==> src/rtl/mem_arbiter_pkg.sv <==
// Shared definitions for the two-master memory arbiter: width defaults,
// FSM state encodings and read-owner tag encodings.
package mem_arbiter_pkg;

  localparam int AW_DEF = 12;
  localparam int DW_DEF = 64;

  typedef enum logic {
    ST_IDLE        = 1'b0,
    ST_OWN_M1_LOCK = 1'b1
  } state_t;

  typedef enum logic {
    OWN_M0 = 1'b0,
    OWN_M1 = 1'b1
  } owner_t;

endpackage

==> src/rtl/mem_arbiter.sv <==
// Two-master arbiter in front of a single-port synchronous RAM with m1 bus locking.
// Define MEM_ARB_RR_EN for round-robin arbitration; otherwise m0 has fixed priority.
module mem_arbiter
  import mem_arbiter_pkg::*;
#(
  parameter int AW = AW_DEF,
  parameter int DW = DW_DEF
) (
  input  logic            clk,
  input  logic            rst,
  input  logic            m0_req,
  input  logic            m0_we,
  input  logic [AW-1:0]   m0_addr,
  input  logic [DW-1:0]   m0_wdata,
  input  logic [DW/8-1:0] m0_wstrb,
  input  logic            m1_req,
  input  logic            m1_we,
  input  logic [AW-1:0]   m1_addr,
  input  logic [DW-1:0]   m1_wdata,
  input  logic [DW/8-1:0] m1_wstrb,
  input  logic            m1_lock,
  output logic            m0_gnt,
  output logic            m1_gnt,
  output logic            m0_rvalid,
  output logic            m1_rvalid,
  output logic [DW-1:0]   m0_rdata,
  output logic [DW-1:0]   m1_rdata,
  output logic            ram_ce,
  output logic            ram_we,
  output logic [AW-1:0]   ram_addr,
  output logic [DW-1:0]   ram_wdata,
  output logic [DW/8-1:0] ram_wstrb,
  input  logic [DW-1:0]   ram_rdata
);

  state_t        state_reg, state_next;
  owner_t        owner_reg;
  logic          rd_pending_reg;
  logic [DW-1:0] m0_hold_reg, m1_hold_reg;

`ifdef MEM_ARB_RR_EN
  // Last master granted; reset to m1 so that m0 wins the first contention.
  owner_t last_reg;

  always_ff @(posedge clk or negedge rst) begin
    if (!rst) begin
      last_reg <= OWN_M1;
    end else if (m0_gnt || m1_gnt) begin
      last_reg <= m1_gnt ? OWN_M1 : OWN_M0;
    end
  end
`endif

  always_ff @(posedge clk or negedge rst) begin
    if (!rst) begin
      state_reg <= ST_IDLE;
    end else begin
      state_reg <= state_next;
    end
  end

  // Grants are gated by reset so nothing is accepted while rst is low.
  always_comb begin
    m0_gnt     = 1'b0;
    m1_gnt     = 1'b0;
    state_next = state_reg;
    if (rst) begin
      case (state_reg)
        ST_IDLE: begin
          if (m0_req && m1_req) begin
`ifdef MEM_ARB_RR_EN
            if (last_reg == OWN_M0) m1_gnt = 1'b1;
            else                    m0_gnt = 1'b1;
`else
            m0_gnt = 1'b1;
`endif
          end else if (m0_req) begin
            m0_gnt = 1'b1;
          end else if (m1_req) begin
            m1_gnt = 1'b1;
          end
          if (m1_gnt && m1_lock) state_next = ST_OWN_M1_LOCK;
        end
        ST_OWN_M1_LOCK: begin
          m1_gnt = m1_req;
          if (!m1_lock) state_next = ST_IDLE;
        end
        default: state_next = ST_IDLE;
      endcase
    end
  end

  always_comb begin
    ram_ce    = 1'b0;
    ram_we    = 1'b0;
    ram_addr  = '0;
    ram_wdata = '0;
    ram_wstrb = '0;
    if (m0_gnt) begin
      ram_ce    = 1'b1;
      ram_we    = m0_we;
      ram_addr  = m0_addr;
      ram_wdata = m0_wdata;
      ram_wstrb = m0_wstrb;
    end else if (m1_gnt) begin
      ram_ce    = 1'b1;
      ram_we    = m1_we;
      ram_addr  = m1_addr;
      ram_wdata = m1_wdata;
      ram_wstrb = m1_wstrb;
    end
  end

  // Owner tag is captured with the read so the return can be steered next cycle.
  always_ff @(posedge clk or negedge rst) begin
    if (!rst) begin
      rd_pending_reg <= 1'b0;
      owner_reg      <= OWN_M0;
    end else begin
      rd_pending_reg <= ram_ce && !ram_we;
      if (ram_ce) owner_reg <= m1_gnt ? OWN_M1 : OWN_M0;
    end
  end

  assign m0_rvalid = rd_pending_reg && (owner_reg == OWN_M0);
  assign m1_rvalid = rd_pending_reg && (owner_reg == OWN_M1);

  always_ff @(posedge clk or negedge rst) begin
    if (!rst) begin
      m0_hold_reg <= '0;
      m1_hold_reg <= '0;
    end else begin
      if (m0_rvalid) m0_hold_reg <= ram_rdata;
      if (m1_rvalid) m1_hold_reg <= ram_rdata;
    end
  end

  assign m0_rdata = m0_rvalid ? ram_rdata : m0_hold_reg;
  assign m1_rdata = m1_rvalid ? ram_rdata : m1_hold_reg;

endmodule

==> config.mk <==
export PLATFORM = ihp-sg13g2
export DESIGN_NAME = mem_arbiter
export DESIGN_NICKNAME = d
export VERILOG_FILES = /design/src/rtl/mem_arbiter_pkg.sv /design/src/rtl/mem_arbiter.sv
export SDC_FILE = /design/constraint.sdc
export NUM_CORES = 1
export LEC_CHECK = 0
export BUFFER_PORTS_ARGS = -buffer_cell sg13g2_buf_2
export CAP_MARGIN = 30
export CORE_UTILIZATION = 41
export DETAILED_ROUTE_END_ITERATION = 7
export PLACE_DENSITY = 0.79
export SLEW_MARGIN = 0
export SYNTH_ARGS = -nofsm -noshare
export SYNTH_HDL_FRONTEND = slang
export SYNTH_SLANG_ARGS = --single-unit
==> constraint.sdc <==
create_clock -name clk -period 0.8 [get_ports clk]
set_input_delay 0.16 -clock clk [delete_from_list [all_inputs] [get_ports clk]]
set_output_delay 0.16 -clock clk [all_outputs]
set_load 0.03 [all_outputs]
==> metrics, run 1 <==
top-count cell post-synth=dfrbpq_1; CP startpoint kind=flop; Die Ht=206 microns; status=complete, but fails checks; Clock Tree Buf Depth=3; drt pass-1 iters=5; mapped cell area=12000 sq um; Final HPWL DP=roughly 35000 microns; combinational fraction of design power=0.432; Layout Cells excl Fill=between 1000 and 1500; Yosys warnings=1; initial core utilization=0.423; # setup viols final=roughly 350; sequential power share=0.335; Die W=206 microns; Final Max Tran Viols=0; via count=8920; Post-synth top cells=dfrbpq_1 (131), mux2_1 (128), a21oi_1 (87); CP Capture Type=primary output; CTS H-tree lvls=5; Skew-Pair Late Insertion Delay=370 ps; VDD IR max=27.6 mV; first-pass GRT wire length=77900 microns; clock share of power=0.233; First DRT Iteration DRCs=just over 800; CP dominant cell by count=buf_8; Max Cap Violations=0; Worst Setup SP=state_reg; Period minus WS final=1500 ps; WL/cell=50.3 microns; Area contributors post-synth=dfrbpq_1 (53%), mux2_1 (19%), a21oi_1 (6.6%); Reg2Reg Depth=8; CP max stage delay=between 150 and 200 ps; Post-Syn Nets=827; reg2reg end=rd_pending_reg; GP Congestion=~0.72; drt drc=0; vias in the first global route=8588; critical path class=reg -> out; Power Density=roughly 1500 nW/um^2; RSZ-0062 raised after global routing=yes; CP endpoint=ram_wdata[38]; max-fanout violation count=1; Gate Count Post-Synth=588; post-synth top area cell=dfrbpq_1; input/output buffers=roughly 460; initial antenna violation count=0; Max transition margin=0.894; CTS sink count=131; Sw Ratio=0.284; r2r startpoint=state_reg; Syn Area/Cell=20.4 sq um; Site Rows=44; Overflow after GRT=0; count of different cell masters after synthesis=22; Via density=6.81; period utilization=1.88; Top Ports=457; Fmax=approximately 670 MHz; P_leak=~630 nW; final setup margin=-701 ps; skew final=11.3 ps; Switching Power=10.7 mW; ANT nets after route=0; largest net degree at the start of global routing=17; failing checks=fanout limit, setup timing; Die ar.=42500 sq um; core box area=28400 sq um; clock-pin slew on the worst setup and hold paths=30 ps; fillers=488; CTS tree=built; Seq/Total Area, Yosys=0.534; worst-path cell chain=nand2b_2, buf_8, buf_1, nand3_1, a21oi_2, buf_8; antenna cells=0; hold_ws=21.1 ps; R2R Setup Slk=-250 ps; Internal=27.0 mW; HP Class=in -> reg; Hold Vio Cnt, Final=0; Synth Flop Type=dfrbpq_1; Cells after DPL=1206; critical path fanouts, max=6; CTS Buf Count=a little under 50; clock root cell=buf_8; share of the synthesized area in the top cell type=0.534; Worst-Margin Slew=267 ps; WL final=65800 microns; Total GRT Usage=0.170; Seq cells post-synth=131; final core occ=0.914; area growth from synthesis to layout=116%; fraction of layout cells with a size suffix above 1=0.757; CP arrival=around 1300 ps; Nets=1548; Req. time, crit path=about 640 ps; Tapcells=0; critical path's slowest cell=dfrbpq_2
## routing by layer
layer	vias to the layer above	GRT usage	wire [microns]
Metal5	-	0	111
Metal4	18	0.0231	5940
Metal3	698	0.249	26900
Metal2	4590	0.430	32900
Metal1	3614	-	-
## power groups by stage
stage | clock (mW) | sequential (mW) | combinational (mW)
final | 8.79 | 12.6 | 16.3
after CTS | 8.38 | 12.4 | 13.7
after global routing | 9.07 | 12.7 | 16.7
after global placement | 0 | 12.3 | 9.16
after detailed placement | 0 | 12.4 | 9.32
after floorplan | 0 | 12.2 | 5.42
## cells by family after synthesis
logic type             count (synthesis)  synth area share
AO/OA/AOI/OAI                         89            0.0673
buffers and inverters                 60            0.0810
flip-flops                           131             0.534
multiplexers                         128             0.193
AND/OR/NAND/NOR                      180             0.125
## timing repair
| item | CTS | global route |
|---|---|---|
| hold endpoints to repair | 3 | 0 |
| gates resized for setup | 456 | 295 |
| gates cloned | 0 | 0 |
| setup buffers | 76 | 84 |
| endpoints found under the setup margin | 348 | 348 |
| pin swaps | 64 | 116 |
| hold buffers | 1 | 0 |
## layout by cell type (no fill, tap or decap)
master | synthesis | layout
inv_1 | 4 | 6
nor2_2 | 1 | 1
nand2b_1 | 2 | 1
a21oi_1 | 87 | 1
nand2_1 | 85 | 6
dfrbpq_2 | 0 | 3
dfrbpq_1 | 131 | 128
buf_1 | 5 | 75
buf_16 | 4 | 62
and2_2 | 0 | 1
and3_1 | 1 | 1
nand2_2 | 0 | 79
nand3_1 | 85 | 85
buf_4 | 9 | 12
nand2b_2 | 1 | 2
nor2b_2 | 1 | 1
buf_2 | 19 | 301
mux2_1 | 128 | 9
dlygate4sd3_1 | 0 | 1
mux2_2 | 0 | 119
nor2_1 | 1 | 1
nand3b_1 | 2 | 2
a21oi_2 | 0 | 86
inv_2 | 1 | 2
a22oi_1 | 1 | 1
buf_8 | 18 | 323
o21ai_1 | 1 | 1
## layout make-up
type	count	area (sq um)	share of cell area
clock buffer	49	1500	0.0579
inverter	5	30.8	0.00119
timing repair buffer	725	12400	0.477
clock inverter	3	16.3	0.000629
multi-input combinational	397	5610	0.216
sequential	131	6420	0.247
## worst max-delay path: cells and delay by family (launching register included)
kind | cells | cell delay (ps)
buf+inv | 3 | 370
simple gates | 2 | 300
flops | 1 | 190
compound gates | 1 | 120
## worst min path at each step
stage,slack (ps),cells past startpoint,end,start
finish,20,2,m1_hold_reg[17],ram_rdata[17]
global route,9,2,m1_hold_reg[62],ram_rdata[62]
CTS,-10,2,m1_hold_reg[17],ram_rdata[17]
detailed placement,310,1,m0_hold_reg[12],m0_hold_reg[12]
global placement,310,1,m0_hold_reg[4],m0_hold_reg[4]
floorplan,260,0,m0_hold_reg[0],rst
## through the flow
step / worst slack [ps] / TNS (ps) / power, mW / area, sq um
global placement: -312 / -77200 / 21.5 / 18500
detailed placement: -415 / -86400 / 21.7 / 18500
floorplan: -109 / -19220 / 17.7 / 12900
finish: -701 / -149080 / 37.8 / 26000
global route: -741 / -165200 / 38.5 / 26000
CTS: -612 / -141600 / 34.5 / 24000
No activity file was read; power rests on OpenSTA's default activity.
==> inputs of run 2 (changes only) <==
==> constraint.sdc (replaced) <==
create_clock -name clk -period 1.3 [get_ports clk]
set_input_delay 0.26 -clock clk [delete_from_list [all_inputs] [get_ports clk]]
set_output_delay 0.26 -clock clk [all_outputs]
set_load 0.03 [all_outputs]
==> metrics, run 2 (same netlist as run 1, synthesis figures left out) <==
status=complete, but fails checks; failing checks=fanout limit, setup timing; RSZ-0062 raised after global routing=yes; Skew-Pair Late Insertion Delay=370 ps; critical path fanouts, max=8; first-pass GRT wire length=67200 microns; largest net degree at the start of global routing=17; ANT nets after route=0; Power, Total=21.6 mW; initial antenna violation count=0; core box area=28400 sq um; area growth from synthesis to layout=92.3%; CP dominant cell by count=buf_2; cell area after layout=between 20000 and 25000 sq um; VDD IR max=roughly 22 mV; CTS sink count=131; final core occ=0.813; antenna cells=0; period utilization=1.19; First DRT Iteration DRCs=645; clock root cell=buf_8; WL/cell=40.2 microns; CP Capture Type=primary output; Hold Vio Cnt, Final=0; Layout Cells excl Fill=1319; Site Rows=44; most frequent cells in the layout=buf_2 (314), buf_8 (215), buf_1 (179); GP Congestion=0.712; Period minus WS final=1550 ps; Die Ht=206 microns; skew final=13.6 ps; Placement Setup Slack=-119 ps; Final HPWL DP=32800 microns; input/output buffers=456; hold_ws=87.6 ps; Via density=6.13; critical path class=reg -> out; HP Class=in -> reg; clock-pin slew on the worst setup and hold paths=roughly 20 ps; Final Max Tran Viols=0; CP max stage delay=190 ps; fillers=838; vias in the first global route=between 7000 and 8000; Fmax=644 MHz; worst-path cell chain=nand2b_2, buf_8, buf_16, buf_2, nand3_1, a21oi_1, buf_2; max-fanout violation count=1; Overflow after GRT=0; CP arrival=approximately 1300 ps; Placed Area=16600 sq um; WL final=between 50000 and 60000 microns; Total GRT Usage=0.145; Cells after DPL=roughly 1100; drt drc=0; Die W=between 200 and 250 microns; # setup viols final=216; CP startpoint kind=flop; CTS H-tree lvls=5; setup tns final=-33670 ps; via count=a little over 8000; drt pass-1 iters=4; Tapcells=0; P_leak=around 680 nW; Max transition margin=0.892; Power Density=935 nW/um^2; CTS Buf Count=49; fraction of layout cells with a size suffix above 1=0.530; CTS tree=built; Req. time, crit path=1040 ps; Die ar.=42500 sq um; Top Ports=457; Max Cap Violations=0; critical path's slowest cell=dfrbpq_2; Clock Tree Buf Depth=3; final setup margin=-252 ps; initial core utilization=0.423; Worst-Margin Slew=270 ps; Nets=between 1500 and 2000; commonest non-fill, non-tap cell in the layout=buf_2
run 2: worst paths after layout:
path	start	to	slack [ps]	cells past startpoint
max in group asynchronous	rst	m1_hold_reg[19]	390	4
min in group asynchronous	rst	m1_hold_reg[1]	270	2
min	m1_lock	state_reg	90	3
min reg2reg	state_reg	state_reg	300	2
max reg2reg	owner_reg	m1_hold_reg[47]	210	6
max	state_reg	ram_wdata[63]	-250	7
run 2: timing repair:
| item | CTS | global route |
|---|---|---|
| hold buffers | 0 | 0 |
| setup buffers | 88 | 70 |
| gates resized for setup | 380 | 152 |
| pin swaps | 114 | 55 |
| endpoints found under the setup margin | 217 | 218 |
run 2: routing by layer:
layer / part of all wire / vias to the layer above / wire [microns] / track usage
Metal5: 0.0020 / - / 108 / 0
Metal1: - / 3630 / - / -
Metal4: 0.063 / 14 / 3330 / 0.00846
Metal2: 0.50 / 4015 / 26500 / 0.354
Metal3: 0.44 / 432 / 23100 / 0.230
run 2: worst max-delay path, delay by kind of cell (launching register included):
kind / cells / cell delay, ps
buf+inv: 4 / 410
flops: 1 / 190
compound gates: 1 / 120
simple gates: 2 / 200
run 2: where the power goes:
part | switching [mW] | total [mW] | internal [mW]
Sequential | 0.390 | 7.74 | 7.35
Clock | 1.69 | 5.34 | 3.65
Combinational | 3.98 | 8.53 | 4.56
run 2: layout make-up:
cell class | count | area (sq um) | area share
Clock buffer | 49 | 1500 | 0.0651
Timing Repair Buffer | 734 | 10200 | 0.442
Sequential cell | 131 | 6420 | 0.278
Inverter | 5 | 34.5 | 0.00149
Multi-Input combinational cell | 397 | 4920 | 0.213
Clock inverter | 3 | 16.3 | 0.000706
